$ cat src/rtl/inc_stage_pkg.sv
// Shared definitions for the INC output stage: FSM state encoding and width.
package inc_stage_pkg;

  localparam int STATE_W = 2;

  typedef enum logic [STATE_W-1:0] {
    ST_EMPTY = 2'd0,
    ST_ONE   = 2'd1,
    ST_FULL  = 2'd2
  } state_t;

endpackage

$ cat src/rtl/inc_stage_entry.sv
// One buffer slot: data register plus optional wrap flag, loaded on enable.
// The wrap flag is only stored when INC_SKID_WRAP_DETECT_EN is defined.
module inc_stage_entry #(
  parameter int DATAWIDTH = 2
) (
  input  logic                 clk,
  input  logic                 rst,
  input  logic                 load,
  input  logic [DATAWIDTH-1:0] data_d,
  input  logic                 wrap_d,
  output logic [DATAWIDTH-1:0] data_q,
  output logic                 wrap_q
);

  logic [DATAWIDTH-1:0] data_reg;

  always_ff @(posedge clk or posedge rst) begin
    if (rst) begin
      data_reg <= '0;
    end else if (load) begin
      data_reg <= data_d;
    end
  end

  assign data_q = data_reg;

`ifdef INC_SKID_WRAP_DETECT_EN
  logic wrap_reg;

  always_ff @(posedge clk or posedge rst) begin
    if (rst) begin
      wrap_reg <= 1'b0;
    end else if (load) begin
      wrap_reg <= wrap_d;
    end
  end

  assign wrap_q = wrap_reg;
`else
  logic unused_wrap;
  assign unused_wrap = wrap_d;
  assign wrap_q      = 1'b0;
`endif

endmodule

$ cat src/rtl/inc_skid_stage.sv
// Registered 2-entry valid/ready skid stage after the INC incrementer, with pop counter.
// Optional per-entry wrap flag when INC_SKID_WRAP_DETECT_EN is defined.
module inc_skid_stage
  import inc_stage_pkg::*;
#(
  parameter int DATAWIDTH = 2
) (
  input  logic                 clk,
  input  logic                 rst,
  input  logic [DATAWIDTH-1:0] in_data,
  input  logic                 in_valid,
  output logic                 in_ready,
  output logic [DATAWIDTH-1:0] out_data,
  output logic                 out_valid,
  input  logic                 out_ready,
  output logic                 out_wrap,
  output logic [DATAWIDTH-1:0] xfer_count
);

  state_t               state_reg;
  logic                 in_ready_reg;
  logic                 out_valid_reg;
  logic [DATAWIDTH-1:0] xfer_count_reg;

  logic                 push, pop;
  logic                 main_load, skid_load;
  logic [DATAWIDTH-1:0] main_d, main_q, skid_q;
  logic                 main_wrap_d, main_wrap_q, skid_wrap_q;
  logic                 in_wrap;

  assign push = in_valid & in_ready_reg;
  assign pop  = out_valid_reg & out_ready;

  // INC only yields zero from an all-ones operand, so zero marks a wrap.
  assign in_wrap = (in_data == '0);

  assign main_load = ((state_reg == ST_EMPTY) & push) |
                     ((state_reg == ST_ONE) & push & pop) |
                     ((state_reg == ST_FULL) & pop);
  assign skid_load = (state_reg == ST_ONE) & push & ~pop;

  // Main refills from the skid slot when draining out of FULL.
  assign main_d      = (state_reg == ST_FULL) ? skid_q : in_data;
  assign main_wrap_d = (state_reg == ST_FULL) ? skid_wrap_q : in_wrap;

  always_ff @(posedge clk or posedge rst) begin
    if (rst) begin
      state_reg      <= ST_EMPTY;
      in_ready_reg   <= 1'b0;
      out_valid_reg  <= 1'b0;
      xfer_count_reg <= '0;
    end else begin
      if (pop) begin
        xfer_count_reg <= xfer_count_reg + 1'b1;
      end
      case (state_reg)
        ST_EMPTY: begin
          in_ready_reg <= 1'b1;
          if (push) begin
            state_reg     <= ST_ONE;
            out_valid_reg <= 1'b1;
          end else begin
            out_valid_reg <= 1'b0;
          end
        end
        ST_ONE: begin
          if (push && !pop) begin
            state_reg     <= ST_FULL;
            in_ready_reg  <= 1'b0;
            out_valid_reg <= 1'b1;
          end else if (!push && pop) begin
            state_reg     <= ST_EMPTY;
            in_ready_reg  <= 1'b1;
            out_valid_reg <= 1'b0;
          end else begin
            in_ready_reg  <= 1'b1;
            out_valid_reg <= 1'b1;
          end
        end
        ST_FULL: begin
          out_valid_reg <= 1'b1;
          if (pop) begin
            state_reg    <= ST_ONE;
            in_ready_reg <= 1'b1;
          end else begin
            in_ready_reg <= 1'b0;
          end
        end
        default: begin
          state_reg     <= ST_EMPTY;
          in_ready_reg  <= 1'b1;
          out_valid_reg <= 1'b0;
        end
      endcase
    end
  end

  inc_stage_entry #(.DATAWIDTH(DATAWIDTH)) u_main (
    .clk    (clk),
    .rst    (rst),
    .load   (main_load),
    .data_d (main_d),
    .wrap_d (main_wrap_d),
    .data_q (main_q),
    .wrap_q (main_wrap_q)
  );

  inc_stage_entry #(.DATAWIDTH(DATAWIDTH)) u_skid (
    .clk    (clk),
    .rst    (rst),
    .load   (skid_load),
    .data_d (in_data),
    .wrap_d (in_wrap),
    .data_q (skid_q),
    .wrap_q (skid_wrap_q)
  );

  assign in_ready   = in_ready_reg;
  assign out_valid  = out_valid_reg;
  assign out_data   = main_q;
  assign out_wrap   = main_wrap_q & out_valid_reg;
  assign xfer_count = xfer_count_reg;

endmodule
$ cat config.mk
export PLATFORM = asap7
export DESIGN_NAME = inc_skid_stage
export DESIGN_NICKNAME = d
export VERILOG_FILES = /design/src/rtl/inc_stage_pkg.sv /design/src/rtl/inc_stage_entry.sv /design/src/rtl/inc_skid_stage.sv
export SDC_FILE = /design/constraint.sdc
export NUM_CORES = 1
export LEC_CHECK = 0
export ABC_CLOCK_PERIOD_IN_PS = 270
export BUFFER_PORTS_ARGS = -buffer_cell BUFx2_ASAP7_75t_R
export CORE_UTILIZATION = 45
export CORNER = TC
export DETAILED_ROUTE_END_ITERATION = 8
export MAX_ROUTING_LAYER = M5
export PLACE_DENSITY = 0.69
export SETUP_SLACK_MARGIN = 10.0
export SLEW_MARGIN = 20
export SYNTH_ARGS = -nofsm -noshare
export SYNTH_HDL_FRONTEND = slang
export SYNTH_SLANG_ARGS = --single-unit
$ cat constraint.sdc
# times in ps, capacitances in fF
create_clock -name clk -period 270 [get_ports clk]
set_input_delay 27 -clock clk [delete_from_list [all_inputs] [get_ports clk]]
set_output_delay 27 -clock clk [all_outputs]
set_load 2 [all_outputs]
$ cat asap7_excerpts/config.mk
# From asap7/config.mk (excerpt)
# A value set with ?= is a default, which the design's own settings replace.
export DONT_USE_CELLS          = *x1p*_ASAP7* *xp*_ASAP7*
export DONT_USE_CELLS          += SDF* ICG*
export MIN_ROUTING_LAYER       ?= M2
export MIN_CLK_ROUTING_LAYER   ?= M4
export MAX_ROUTING_LAYER       ?= M7
$ cat asap7_excerpts/tech.lef
# From asap7/lef/asap7_tech_1x_201209.lef (excerpt)
LAYER M2
  TYPE ROUTING ;
  DIRECTION HORIZONTAL ;
  WIDTH 0.018 ;
  PITCH 0.045 0.036 ;
END M2
LAYER M3
  TYPE ROUTING ;
  DIRECTION VERTICAL ;
  PITCH 0.036 ;
  WIDTH 0.018 ;
END M3
LAYER M4
  TYPE ROUTING ;
  DIRECTION HORIZONTAL ;
  PITCH 0.048 ;
  WIDTH 0.024 ;
END M4
LAYER M5
  TYPE ROUTING ;
  DIRECTION VERTICAL ;
  PITCH 0.048 ;
  WIDTH 0.024 ;
END M5
LAYER M6
  TYPE ROUTING ;
  DIRECTION HORIZONTAL ;
  PITCH 0.064 ;
  WIDTH 0.032 ;
END M6
LAYER M7
  TYPE ROUTING ;
  DIRECTION VERTICAL ;
  PITCH 0.064 ;
  WIDTH 0.032 ;
  TYPE ROUTING ;
  DIRECTION VERTICAL ;
END M7
# From asap7/lef/asap7sc7p5t_28_R_1x_220121a.lef (excerpt)
SITE asap7sc7p5t
  CLASS CORE ;
  SIZE 0.054 BY 0.270 ;
END asap7sc7p5t
$ cat asap7_excerpts/setRC.tcl
# From asap7/setRC.tcl (excerpt)
# kohm/um and fF/um, for estimates until the routed wires are extracted.
set_layer_rc -layer M2 -resistance 4.62311E-02 -capacitance 1.84542E-01
set_layer_rc -layer M3 -resistance 3.63251E-02 -capacitance 1.53955E-01
set_layer_rc -layer M4 -resistance 2.03083E-02 -capacitance 1.89434E-01
set_layer_rc -layer M5 -resistance 1.93005E-02 -capacitance 1.71593E-01
set_layer_rc -layer M6 -resistance 1.18619E-02 -capacitance 1.76146E-01
set_layer_rc -layer M7 -resistance 1.25311E-02 -capacitance 1.47030E-01
set_wire_rc -signal -resistance 3.23151E-02 -capacitance 1.73323E-01
set_wire_rc -clock -resistance 5.13971E-02 -capacitance 1.44549E-01
$ cat asap7_excerpts/cells.lib
/* Excerpt of the cell library that the flow read, with its values unchanged. It holds, for a
   selection of cell families, the type with the most instances after synthesis of run 1. It also
   covers part of the worst setup path after layout of run 1. Delay tables are given for some arcs
   of that path, cut to the rows and columns near its slews and loads. Further tables are examples,
   with their first few index points only. Units and nominal conditions, the same in each file, are
   given once. Everything else is left out. */
/* asap7/lib/NLDM/asap7sc7p5t_AO_RVT_TT_nldm_211120.lib.gz */
library (asap7sc7p5t_AO_RVT_TT_nldm_211120) {
  delay_model : table_lookup;
  capacitive_load_unit (1,ff);
  leakage_power_unit : "1pW";
  time_unit : "1ps";
  voltage_unit : "1V";
  input_threshold_pct_fall : 50;
  input_threshold_pct_rise : 50;
  nom_temperature : 25;
  nom_voltage : 0.7;
  output_threshold_pct_fall : 50;
  output_threshold_pct_rise : 50;
  slew_lower_threshold_pct_fall : 10;
  slew_lower_threshold_pct_rise : 10;
  slew_upper_threshold_pct_fall : 90;
  slew_upper_threshold_pct_rise : 90;
  operating_conditions (PVT_0P7V_25C) {
    process : 1;
    temperature : 25;
    voltage : 0.7;
  }
  lu_table_template (delay_template_7x7_x1) {
    variable_1 : input_net_transition;
    variable_2 : total_output_net_capacitance;
  }
  power_lut_template (power_template_7x7_x1) {
    variable_1 : input_transition_time;
    variable_2 : total_output_net_capacitance;
  }
  cell (AO21x1_ASAP7_75t_R) {
    area : 0.08748;
    leakage_power () {
      value : 121.333;
    }
    pin (Y) {
      direction : output;
      function : "(A1 * A2) + (B)";
      timing () {
        related_pin : "A1";
        timing_sense : positive_unate;
        timing_type : combinational;
        cell_rise (delay_template_7x7_x1) {
          index_1 ("20, 40, 80");
          index_2 ("5.76, 11.52, 23.04");
          values ( \
            "40.8346, 63.5969, 109.003", \
            "44.2963, 67.0603, 112.454", \
            "48.9916, 71.9463, 117.421" \
          );
        }
      }
      internal_power () {
        related_pin : "B";
        when : "(!A1 * !A2)";
        rise_power (power_template_7x7_x1) {
          index_1 ("5, 10, 20");
          index_2 ("0.72, 1.44");
          values ( \
            "0.101072, 0.105126", \
            "0.096912, 0.100737", \
            "0.092836, 0.0960597" \
          );
        }
      }
    }
    pin (A1) {
      direction : input;
      capacitance : 0.556025;
    }
    pin (A2) {
      direction : input;
      capacitance : 0.57002;
    }
    pin (B) {
      direction : input;
      capacitance : 0.570737;
    }
  }
  cell (AO21x2_ASAP7_75t_R) {
    area : 0.10206;
    pin (Y) {
      direction : output;
      function : "(A1 * A2) + (B)";
      timing () {
        related_pin : "A1";
        timing_sense : positive_unate;
        timing_type : combinational;
        cell_rise (delay_template_7x7_x1) {
          index_1 ("10, 20, 40");
          index_2 ("1.44, 2.88, 5.76");
          values ( \
            "21.4301, 25.0835, 31.4383", \
            "23.6579, 27.293, 33.6409", \
            "27.4792, 31.2099, 37.6147" \
          );
        }
      }
    }
    pin (A1) {
      direction : input;
      capacitance : 0.556339;
    }
    pin (A2) {
      direction : input;
      capacitance : 0.5718;
    }
    pin (B) {
      direction : input;
      capacitance : 0.572446;
    }
  }
}
/* asap7/lib/NLDM/asap7sc7p5t_INVBUF_RVT_TT_nldm_220122.lib.gz */
library (asap7sc7p5t_INVBUF_RVT_TT_nldm_211120) {
  lu_table_template (delay_template_7x7_x1) {
    variable_1 : input_net_transition;
    variable_2 : total_output_net_capacitance;
  }
  cell (INVx1_ASAP7_75t_R) {
    area : 0.04374;
    leakage_power () {
      value : 51.1588;
    }
    pin (Y) {
      direction : output;
      function : "!A";
    }
    pin (A) {
      direction : input;
      capacitance : 0.619928;
    }
  }
  cell (INVx4_ASAP7_75t_R) {
    area : 0.08748;
    pin (Y) {
      direction : output;
      function : "!A";
      timing () {
        related_pin : "A";
        timing_sense : negative_unate;
        timing_type : combinational;
        cell_rise (delay_template_7x7_x1) {
          index_1 ("20, 40, 80");
          index_2 ("2.88, 5.76, 11.52");
          values ( \
            "11.1416, 14.9496, 20.9625", \
            "14.9641, 20.2065, 28.0286", \
            "20.1329, 27.3178, 38.2356" \
          );
        }
      }
    }
    pin (A) {
      direction : input;
      capacitance : 2.33645;
    }
  }
}
/* asap7/lib/NLDM/asap7sc7p5t_OA_RVT_TT_nldm_211120.lib.gz */
library (asap7sc7p5t_OA_RVT_TT_nldm_211120) {
  cell (OA21x2_ASAP7_75t_R) {
    area : 0.10206;
    leakage_power () {
      value : 177.822;
    }
    pin (Y) {
      direction : output;
      function : "(A1 * B) + (A2 * B)";
    }
    pin (A1) {
      direction : input;
      capacitance : 0.554684;
    }
    pin (A2) {
      direction : input;
      capacitance : 0.584891;
    }
    pin (B) {
      direction : input;
      capacitance : 0.572654;
    }
  }
}
/* asap7/lib/NLDM/asap7sc7p5t_SEQ_RVT_TT_nldm_220123.lib */
library (asap7sc7p5t_SEQ_RVT_TT_nldm_220123) {
  lu_table_template (delay_template_7x7) {
    variable_1 : input_net_transition;
    variable_2 : total_output_net_capacitance;
  }
  power_lut_template (passive_power_template_7x1) {
    variable_1 : input_transition_time;
  }
  cell (DFFASRHQNx1_ASAP7_75t_R) {
    area : 0.37908;
    leakage_power () {
      value : 288.555;
    }
    pin (QN) {
      direction : output;
      function : "IQN";
      timing () {
        related_pin : "CLK";
        timing_sense : non_unate;
        timing_type : rising_edge;
        cell_fall (delay_template_7x7) {
          index_1 ("20, 40");
          index_2 ("1.44, 2.88");
          values ( \
            "63.2169, 72.3062", \
            "68.8819, 77.9739" \
          );
        }
      }
    }
    pin (CLK) {
      direction : input;
      capacitance : 0.462899;
      internal_power () {
        when : "(!D * !RESETN * !SETN * !QN)";
        rise_power (passive_power_template_7x1) {
          index_1 ("5, 10, 20");
          values ( \
            "0.267014, 0.264108, 0.259228" \
          );
        }
      }
    }
    pin (D) {
      direction : input;
      capacitance : 0.561679;
    }
    pin (RESETN) {
      direction : input;
      capacitance : 0.73979;
    }
    pin (SETN) {
      direction : input;
      capacitance : 1.07945;
    }
    ff (IQN,IQNN) {
      clear : "!SETN";
      clocked_on : "CLK";
      next_state : "!D";
      preset : "!RESETN";
    }
  }
}
/* asap7/lib/NLDM/asap7sc7p5t_SIMPLE_RVT_TT_nldm_211120.lib.gz */
library (asap7sc7p5t_SIMPLE_RVT_TT_nldm_211120) {
  cell (NAND2x1_ASAP7_75t_R) {
    area : 0.08748;
    leakage_power () {
      value : 91.2355;
    }
    pin (Y) {
      direction : output;
      function : "(!A) + (!B)";
    }
    pin (A) {
      direction : input;
      capacitance : 0.990183;
    }
    pin (B) {
      direction : input;
      capacitance : 0.990331;
    }
  }
}
==> Cells and area after synthesis of run 1, for the excerpt's cell types <==
{ "synth_cell_usage": {"columns": ["cell", "count", "total_area_um2"], "rows": [
  ["DFFASRHQNx1", 10, 3.791],
  ["INVx1", 10, 0.437],
  ["AO21x1", 6, 0.525],
  ["OA21x2", 5, 0.510],
  ["NAND2x1", 3, 0.262],
  ["AO21x2", 2, 0.204],
  ["INVx4", 1, 0.087],
  ["types not in the excerpt (16)", 21, 2.362],
  ["all cells", 58, 8.179]
]} }

==> Worst setup path after layout of run 1, arc by arc <==
Extracted parasitics: loads include the wires, and delays are computed at the effective capacitance, not at the whole load.
{ "layout_launch": {"kind": "reg2reg", "launch_clock_arrival_ps": 39.6} }
{ "layout_arcs": {"columns": ["cell", "pins", "edge_in_out", "input_wire_delay_ps", "in_slew_ps", "load_fF", "arc_delay_ps", "out_arrival_ps"], "rows": [
  ["DFFASRHQNx1", "CLK to QN", "rise to fall", 0.0, 20.5, 2.35, 69.1, 108.7],
  ["INVx4", "A to Y", "fall to rise", 0.1, 34.9, 4.75, 17.0, 125.8],
  ["AO21x1", "A1 to Y", "rise to rise", 0.2, 20.5, 6.23, 42.3, 168.3],
  ["AO32x1", "B2 to Y", "rise to rise", 0.6, 60.8, 1.45, 37.2, 206.1],
  ["AO21x2", "A1 to Y", "rise to rise", 0.2, 21.0, 0.70, 22.0, 228.2]
]} }
{ "layout_path_end": {"arrival_ps": 228.3, "t_required_ps": 294.1, "slack_ps": 65.8} }

==> impl_metrics.yaml, run 1 <==
power:
  leakagePower_nw: 6.27
  intPower_uw: 162
  p_clk_frac: 0.154
  total_power_uw: 258
  switching_share: 0.373
  combinationalPowerShare: 0.486
  switching_power_uw: 96.2
  pwr_density_cell_nw_per_um2: 24800
  worst_ir_drop_vdd_uv: 5720
  seqPwrFrac: 0.361
clock_tree:
  cts_sinks: 10
  clock-root-buffer: "BUFx2"
  cts_tree: "built"
  ctsResizeCount: 0
  cts-htree-levels: 1
  post-cts-setup-buffers: 0
  clockBufferDepth: 2
  clkLatencyLatePin_ps: 40
  ctsHoldBuffers: 0
  cts_buffers: 3
  clk_pin_slew_ps: 21
finish:
  final_cells: 110
  layout.nets: 87
  area_growth_pct: 27.5
  final_common_cell: "BUFx2"
  post-route-util: 0.611
  drive_gt1_frac: 0.363
  diodes: 0
  final_cell_mix: "BUFx2 (14), INVx1 (10), DFFASRHQNx1 (10), TIEHIx1 (10), AO21x1 (6)"
worst_setup_path:
  critical_path.max_fanout: 7
  slowest_delay_ps: 69
  path_cells: "INVx4 -> AO21x1 -> AO32x1 -> AO21x2"
  critPathRequiredTime_ps: 294
  crit_path_top_delay_cell: "DFFASRHQNx1"
  start_kind: "register"
  cp-end-kind: "register"
  worst-endpoint-arrival_ps: 228
  crit_type: "register to register"
detailed_routing:
  vias_per_cell: 5.20
  dr_wl_m3_um: 66
  drc: 0
  dr.pass1.iters: 2
  dr_wl_m4_um: 10
  drt_iter0_drc: 12
  wl_m2_um: 48
  vias: 572
  wire_per_inst_um: 1.23
  totalWireLength_um: 135
  antenna_left: 0
timing:
  finalHoldViolCount: 0
  rsz0062_at_grt: "false"
  tightest_slew_ps: 83.6
  fmax_mhz: 4900
  whs_ps: 0.715
  finalSetupViolations: 0
  fin_crit_sh: 0.756
  finClkSkew_ps: 2.33
  fin_setup_tns_ps: 0
  drv_slew: 0
  max-slew-margin-rel: 0.739
  period_minus_slack_ps: 204
synth:
  yosys_register_bits: 10
  syn_area_per_cell_um2: 0.141
  yosysWarnings: 1
  synthArstFlopShare: 1.00
  seq_area_frac_synth: 0.463
  postSynthCellCount: 58
  synth_area_um2: 8.18
  synth_flop_cell: "DFFASRHQNx1"
  ys_types: 23
floorplan:
  core_um2: 17.1
  boundaryPins: 13
  die-width_um: 6.26
  initial_core_util: 0.479
  die_h_um: 6.26
  die-area_um2: 39.2
  rows: 15
placement:
  place_congestion: 0.507
  dp_hpwl_um: 106
  io_buffers: 11
  dpl.cell_count: 106
global_routing:
  grt_remaining_overflow: 0
  grt_max_degree: 11
  first_global_vias: 526
  grt_pass1_wl_um: 219
  grtUsageTotal: 0.0628
min_path:
  min_path_type: "primary input to asynchronous set/reset pin"
status:
  status: "complete, no violations"
job:
  drv_cap: 0
[power groups by stage]
| stage | registers, mW | logic (mW) | clock network, mW |
|---|---|---|---|
| floorplan | 0.0928 | 0.107 | 0 |
| global placement | 0.0943 | 0.125 | 0 |
| detailed placement | 0.0947 | 0.125 | 0 |
| CTS | 0.0932 | 0.126 | 0.0399 |
| global route | 0.0945 | 0.131 | 0.0411 |
| finish | 0.0931 | 0.125 | 0.0397 |
[per-stage QoR]
step                      cell area (um2)  setup WS [ps]
final                                10.4           65.8
after global routing                 10.4           59.7
after CTS                            10.4           67.2
after detailed placement             10.0           67.0
after global placement               10.0           67.4
after floorplan                      8.57           81.0
[final timing paths]
kind                                                    from                      endpoint  slack [ps]  cells past startpoint
min in group clk                                   out_ready            in_ready$_DFF_PP0_          20                      3
worst min-delay path                                     rst  u_main.data_q[0]$_DFFE_PP0P_         0.7                      2
worst max-delay path                     out_valid$_DFF_PP0_  u_main.data_q[0]$_DFFE_PP0P_          66                      4
max in group asynchronous                                rst           out_valid$_DFF_PP0_         248                      2
worst min register to register  u_skid.data_q[0]$_DFFE_PP0P_  u_skid.data_q[0]$_DFFE_PP0P_          73                      2
worst max register to register           out_valid$_DFF_PP0_  u_main.data_q[0]$_DFFE_PP0P_          66                      4
[critical path: cells and delay by family, from the launching register on]
family	cells	cell delay, ps
flip-flops	1	69
AO/OA/AOI/OAI	3	102
buffers and inverters	1	17
[cell type report]
cell class	instances	area [um2]
repair buffers	11	0.802
flip-flops and latches	10	3.79
tie cells	11	0.481
fillers	89	6.63
multi-input cells	32	3.50
well taps	30	0.875
inverters	12	0.583
clock buffers	4	0.394
[Yosys cell counts, types with 2 or more instances]
master        n  area (um2)
AND3x1        2       0.175
AO21x1        6       0.525
AO21x2        2       0.204
AOI221x1      2       0.408
DFFASRHQNx1  10        3.79
INVx1        10       0.437
NAND2x1       3       0.262
OA21x2        5       0.510
OR3x1         3       0.262
XNOR2x2       2       0.321
[cells by family after synthesis]
family	count (synthesis)	synth area share
buffers and inverters	14	0.0980
other	2	0.0107
flip-flops	10	0.463
AO/OA/AOI/OAI	19	0.264
XOR/XNOR	2	0.0392
AND/OR/NAND/NOR	11	0.125
[layer usage]
metal,up-vias,track usage,share of wire
M4,12,0.0267,0.074
M2,310,0.0930,0.36
M6,0,-,0
M7,-,-,0
M3,28,0.0913,0.49
M5,0,0.0273,0.067
M1,222,-,-
Note: power is estimated with default switching activity, not from simulation.
==> run 2: changes to the inputs <==
- ABC_CLOCK_PERIOD_IN_PS: 270 -> 200
- clock period: 270 -> 200 ps (I/O delays scaled with it)
==> run 2 against run 1 <==
Net effect: worst setup slack worse by 64 ps; sequential share of layout area shrank 1.6 points; die area did not move; sequential cell count is the same; maximum frequency up 3.2%; register-to-register slack worse by 64 ps; largest power group unchanged.
==> impl_metrics.yaml, run 2 (synthesized netlist as in run 1, its figures left out) <==
status:
  status: "complete, no violations"
timing:
  drv_slew: 0
  finalSetupViolations: 0
  finClkSkew_ps: 2.42
  tightest_slew_ps: 82.4
  fmax_mhz: 5050
  fin_setup_tns_ps: 0
  worst_slack_ps: 2.07
  period_minus_slack_ps: 198
  fin_crit_sh: 0.990
  finalHoldViolCount: 0
  rsz0062_at_grt: "true"
  max-slew-margin-rel: 0.743
clock_tree:
  clockBufferDepth: 2
  clk_pin_slew_ps: 21
  cts-htree-levels: 1
  clkLatencyLatePin_ps: 40
  cts_buffers: 3
  clock-root-buffer: "BUFx2"
  cts_sinks: 10
  cts_tree: "built"
global_routing:
  grt_max_degree: 11
  grtUsageTotal: 0.0683
  grt_pass1_wl_um: 229
  grt_remaining_overflow: 0
  first_global_vias: 556
placement:
  dp_hpwl_um: 112
  dp_slack_ps: 6.38
  place_congestion: 0.518
  io_buffers: 11
worst_setup_path:
  critPathRequiredTime_ps: 223
  start_kind: "register"
  crit_type: "register to register"
  crit_buf_inv: 1
  worst-endpoint-arrival_ps: 221
  reg2reg_to: "u_skid.data_q[1]$_DFFE_PP0P_"
  critPathTopFamily: "flip-flops"
  crit_path_top_delay_cell: "DFFASRHQNx1"
  reg2reg_depth: 4
  cp-end-kind: "register"
  rr_startpoint: "state_reg[1]$_DFFE_PP0P_"
  slowest_delay_ps: 70
  path_cells: "INVx1 -> OR3x1 -> NOR2x1 -> OA21x2"
  startpoint: "state_reg[1]$_DFFE_PP0P_"
  regToRegSetupSlack_ps: 2
  critical_path.max_fanout: 4
power:
  combinationalPowerShare: 0.514
  pwr_density_cell_nw_per_um2: 33700
  leakagePower_nw: 7.01
  switching_power_uw: 133
  p_clk_frac: 0.145
  seqPwrFrac: 0.341
  switching_share: 0.363
  worst_ir_drop_vdd_uv: 8060
  intPower_uw: 234
detailed_routing:
  vias_per_cell: 5.20
  totalWireLength_um: 140
  dr_wl_m3_um: 67
  drc: 0
  drt_iter0_drc: 4
  wire_per_inst_um: 1.22
  dr.pass1.iters: 2
  antenna_left: 0
  dr_wl_m4_um: 11
  wl_m2_um: 47
  vias: 598
finish:
  drive_gt1_frac: 0.412
  area_growth_pct: 33.3
  final_cell_mix: "BUFx2 (14), INVx1 (10), DFFASRHQNx1 (10), TIEHIx1 (10)"
  final_common_cell: "BUFx2"
  layout.nets: 92
  diodes: 0
floorplan:
  die_h_um: 6.26
  initial_core_util: 0.479
  core_um2: 17.1
  boundaryPins: 13
  die-area_um2: 39.2
  die-width_um: 6.26
  rows: 15
min_path:
  min_path_type: "primary input to asynchronous set/reset pin"
job:
  drv_cap: 0
## run 2: cell types whose count changed in the layout (fill, tap and decap cells not counted), sizes merged
cell,previous run,this run
BUF,15,20
## run 2: power by group through the flow
| stage | registers [mW] | logic (mW) | clock network [mW] |
|---|---|---|---|
| 3_5_place_dp | 0.127 | 0.182 | 0 |
| 6_report | 0.125 | 0.189 | 0.0533 |
| 2_1_floorplan | 0.125 | 0.145 | 0 |
| 4_1_cts | 0.126 | 0.187 | 0.0535 |
| 5_1_grt | 0.127 | 0.197 | 0.0552 |
| 3_3_place_gp | 0.126 | 0.181 | 0 |
## run 2: worst max-delay path by stage
stage | end | slack [ps] | cells after the start
2_1_floorplan | u_main.data_q[0]$_DFFE_PP0P_ | 11 | 5
3_3_place_gp | in_ready$_DFF_PP0_ | 7 | 4
3_5_place_dp | in_ready$_DFF_PP0_ | 6 | 4
4_1_cts | u_skid.data_q[0]$_DFFE_PP0P_ | 2 | 4
5_1_grt | u_skid.data_q[0]$_DFFE_PP0P_ | -6 | 4
6_report | u_skid.data_q[1]$_DFFE_PP0P_ | 2 | 4
## run 2: tightest hold or removal path, stage by stage
cell,delay [ps]
BUFx2,15
BUFx2,17
INVx1,34
## run 2: area by class of cell
class,instances,area [um2]
clock buffer,4,0.394
inverter,12,0.583
tap,30,0.875
multi-input combinational,32,3.51
tie,11,0.481
fill,101,6.15
timing repair buffer,16,1.27
sequential,10,3.79
## run 2: metrics by stage
stage / util / area [um2] / hold WS [ps] / total power, mW / std cells
detailed placement: 0.603 / 10.3 / 42.1 / 0.309 / 109
global placement: 0.603 / 10.3 / 41.2 / 0.308 / 109
global route: 0.639 / 10.9 / 11.2 / 0.380 / 115
finish: 0.639 / 10.9 / 10.4 / 0.367 / 115
floorplan: - / 8.57 / 19.6 / 0.270 / 67
CTS: 0.637 / 10.9 / 11.8 / 0.366 / 115
## run 2: per-layer routing
metal,global-route usage,vias to the layer above,part of all wire
M7,-,-,0
M1,-,232,-
M6,-,0,0
M5,0.0392,0,0.093
M3,0.0992,32,0.48
M4,0.0290,18,0.079
M2,0.0929,316,0.34
## run 2: repair_timing
| action | in CTS | in global routing |
|---|---|---|
| hold buffers | 1 | 0 |
| pin swaps | 0 | 1 |
| endpoints found under the setup margin | 6 | 7 |
| setup buffers | 1 | 0 |
| hold endpoints to repair | 10 | 0 |
| resized for setup | 1 | 2 |
==> run 3: changes to the inputs <==
- PLACE_DENSITY: 0.69 -> 0.7
==> run 3 against run 2 <==
Net effect: worst setup slack gained 11 ps; sequential share of layout area down 0.68 points; final area grew 2.0%; maximum frequency rose by 5.7%; critical endpoint is now u_main.data_q[0]$_DFFE_PP0P_.
==> impl_metrics.yaml, run 3 (synthesized netlist as in run 1, its figures left out) <==
finish:
  area_growth_pct: 36.0
  layout.nets: 93
  final_common_cell: "BUFx2"
  diodes: 0
  final_cell_mix: "BUFx2 (14), DFFASRHQNx1 (10), TIEHIx1 (10), INVx1 (9)"
  drive_gt1_frac: 0.442
  fin_area_um2: 11.1
clock_tree:
  cts_sinks: 10
  clkLatencyLatePin_ps: 40
  clock-root-buffer: "BUFx2"
  cts-htree-levels: 1
  clockBufferDepth: 2
  clk_pin_slew_ps: 20
  cts_buffers: 3
  cts_tree: "built"
power:
  combinationalPowerShare: 0.537
  intPower_uw: 241
  worst_ir_drop_vdd_uv: 7940
  seqPwrFrac: 0.324
  p_clk_frac: 0.140
  leakagePower_nw: 7.23
  pwr_density_cell_nw_per_um2: 34000
  switching_share: 0.363
  switching_power_uw: 137
floorplan:
  die-area_um2: 39.2
  die_h_um: 6.26
  rows: 15
  boundaryPins: 13
  die-width_um: 6.26
  core_um2: 17.1
  initial_core_util: 0.479
global_routing:
  grt_max_degree: 11
  grt_remaining_overflow: 0
  first_global_vias: 558
  grt_pass1_wl_um: 246
  grtUsageTotal: 0.0722
worst_setup_path:
  rr_startpoint: "out_valid$_DFF_PP0_"
  path_cells: "INVx4 -> AO21x2 -> AO32x1 -> AO21x2"
  crit_type: "register to register"
  slowest_delay_ps: 70
  start_kind: "register"
  startpoint: "out_valid$_DFF_PP0_"
  critical_path.max_fanout: 7
  regToRegSetupSlack_ps: 13
  crit_path_top_delay_cell: "DFFASRHQNx1"
  cp-end-kind: "register"
  reg2reg_to: "u_main.data_q[0]$_DFFE_PP0P_"
  reg2reg_depth: 4
  worst-endpoint-arrival_ps: 211
  crit_top_cell: "AO21x2"
  setup.worst_path.end: "u_main.data_q[0]$_DFFE_PP0P_"
  critPathRequiredTime_ps: 223
placement:
  io_buffers: 11
  dp_slack_ps: 4.93
  dp_hpwl_um: 116
  dpl_cell_area_um2: 10.4
  place_congestion: 0.516
detailed_routing:
  totalWireLength_um: 152
  antenna_left: 0
  dr.pass1.iters: 1
  vias_per_cell: 5.16
  drt_iter0_drc: 0
  drc: 0
  wire_per_inst_um: 1.31
  vias: 599
timing:
  finalSetupViolations: 0
  period_minus_slack_ps: 187
  whs_ps: 11.6
  fin_crit_sh: 0.937
  finClkSkew_ps: 2.31
  worst_slack_ps: 12.7
  max-slew-margin-rel: 0.739
  fmax_mhz: 5340
  rsz0062_at_grt: "true"
  fin_setup_tns_ps: 0
  drv_slew: 0
  tightest_slew_ps: 83.5
  finalHoldViolCount: 0
min_path:
  min_path_type: "primary input to asynchronous set/reset pin"
status:
  status: "complete, no violations"
job:
  drv_cap: 0
-- run 3: changes by cell type in the layout (fill, tap and decap cells not counted), sizes merged --
cell  delta
BUF      +1
-- run 3: layout make-up --
cell class              count  area, um2
flip-flops and latches     10       3.79
inverters                  12      0.598
repair buffers             17       1.36
fillers                    92       5.93
clock buffers               4      0.394
tie cells                  11      0.481
multi-input cells          32       3.63
well taps                  30      0.875
-- run 3: worst min-delay path by stage --
| stage | start | endpoint | slack, ps | cells past startpoint |
|---|---|---|---|---|
| detailed placement | rst | xfer_count[1]$_DFFE_PP0P_ | 43 | 2 |
| global route | rst | xfer_count[1]$_DFFE_PP0P_ | 14 | 3 |
| global placement | rst | xfer_count[1]$_DFFE_PP0P_ | 42 | 2 |
| finish | rst | xfer_count[0]$_DFFE_PP0P_ | 12 | 3 |
| floorplan | rst | in_ready$_DFF_PP0_ | 20 | 1 |
| CTS | out_ready | in_ready$_DFF_PP0_ | 13 | 3 |
-- run 3: worst max-delay path: cells and delay by family, from the launching register on --
kind	cells	cell delay, ps
compound gates	3	88
buf+inv	1	12
flops	1	70
-- run 3: layer usage --
| layer | vias up | wire, um | track usage |
|---|---|---|---|
| M6 | 0 | 0 | - |
| M1 | 235 | - | - |
| M4 | 12 | 10 | 0.0255 |
| M7 | - | 0 | - |
| M2 | 330 | 56 | 0.106 |
| M5 | 0 | 9 | 0.0344 |
| M3 | 22 | 76 | 0.107 |
-- run 3: power groups by stage --
stage | clock network, mW | registers (mW) | logic (mW)
global placement | 0 | 0.125 | 0.188
detailed placement | 0 | 0.126 | 0.189
finish | 0.0528 | 0.122 | 0.203
global route | 0.0549 | 0.125 | 0.212
floorplan | 0 | 0.125 | 0.145
CTS | 0.0531 | 0.123 | 0.196
-- run 3: repair_timing --
action                                 4_1_cts  5_1_grt
setup buffers                                1        0
setup endpoints to repair                    5        5
endpoints found under the hold margin       10        0
pin swaps                                    2        3
hold buffers                                 1        0
resized for setup                            1        5
-- run 3: stage by stage --
stage	std cells	utilization	power (mW)
2_1_floorplan	67	-	0.270
6_report	116	0.652	0.378
3_3_place_gp	110	0.609	0.312
3_5_place_dp	110	0.609	0.314
5_1_grt	116	0.652	0.391
4_1_cts	116	0.642	0.372
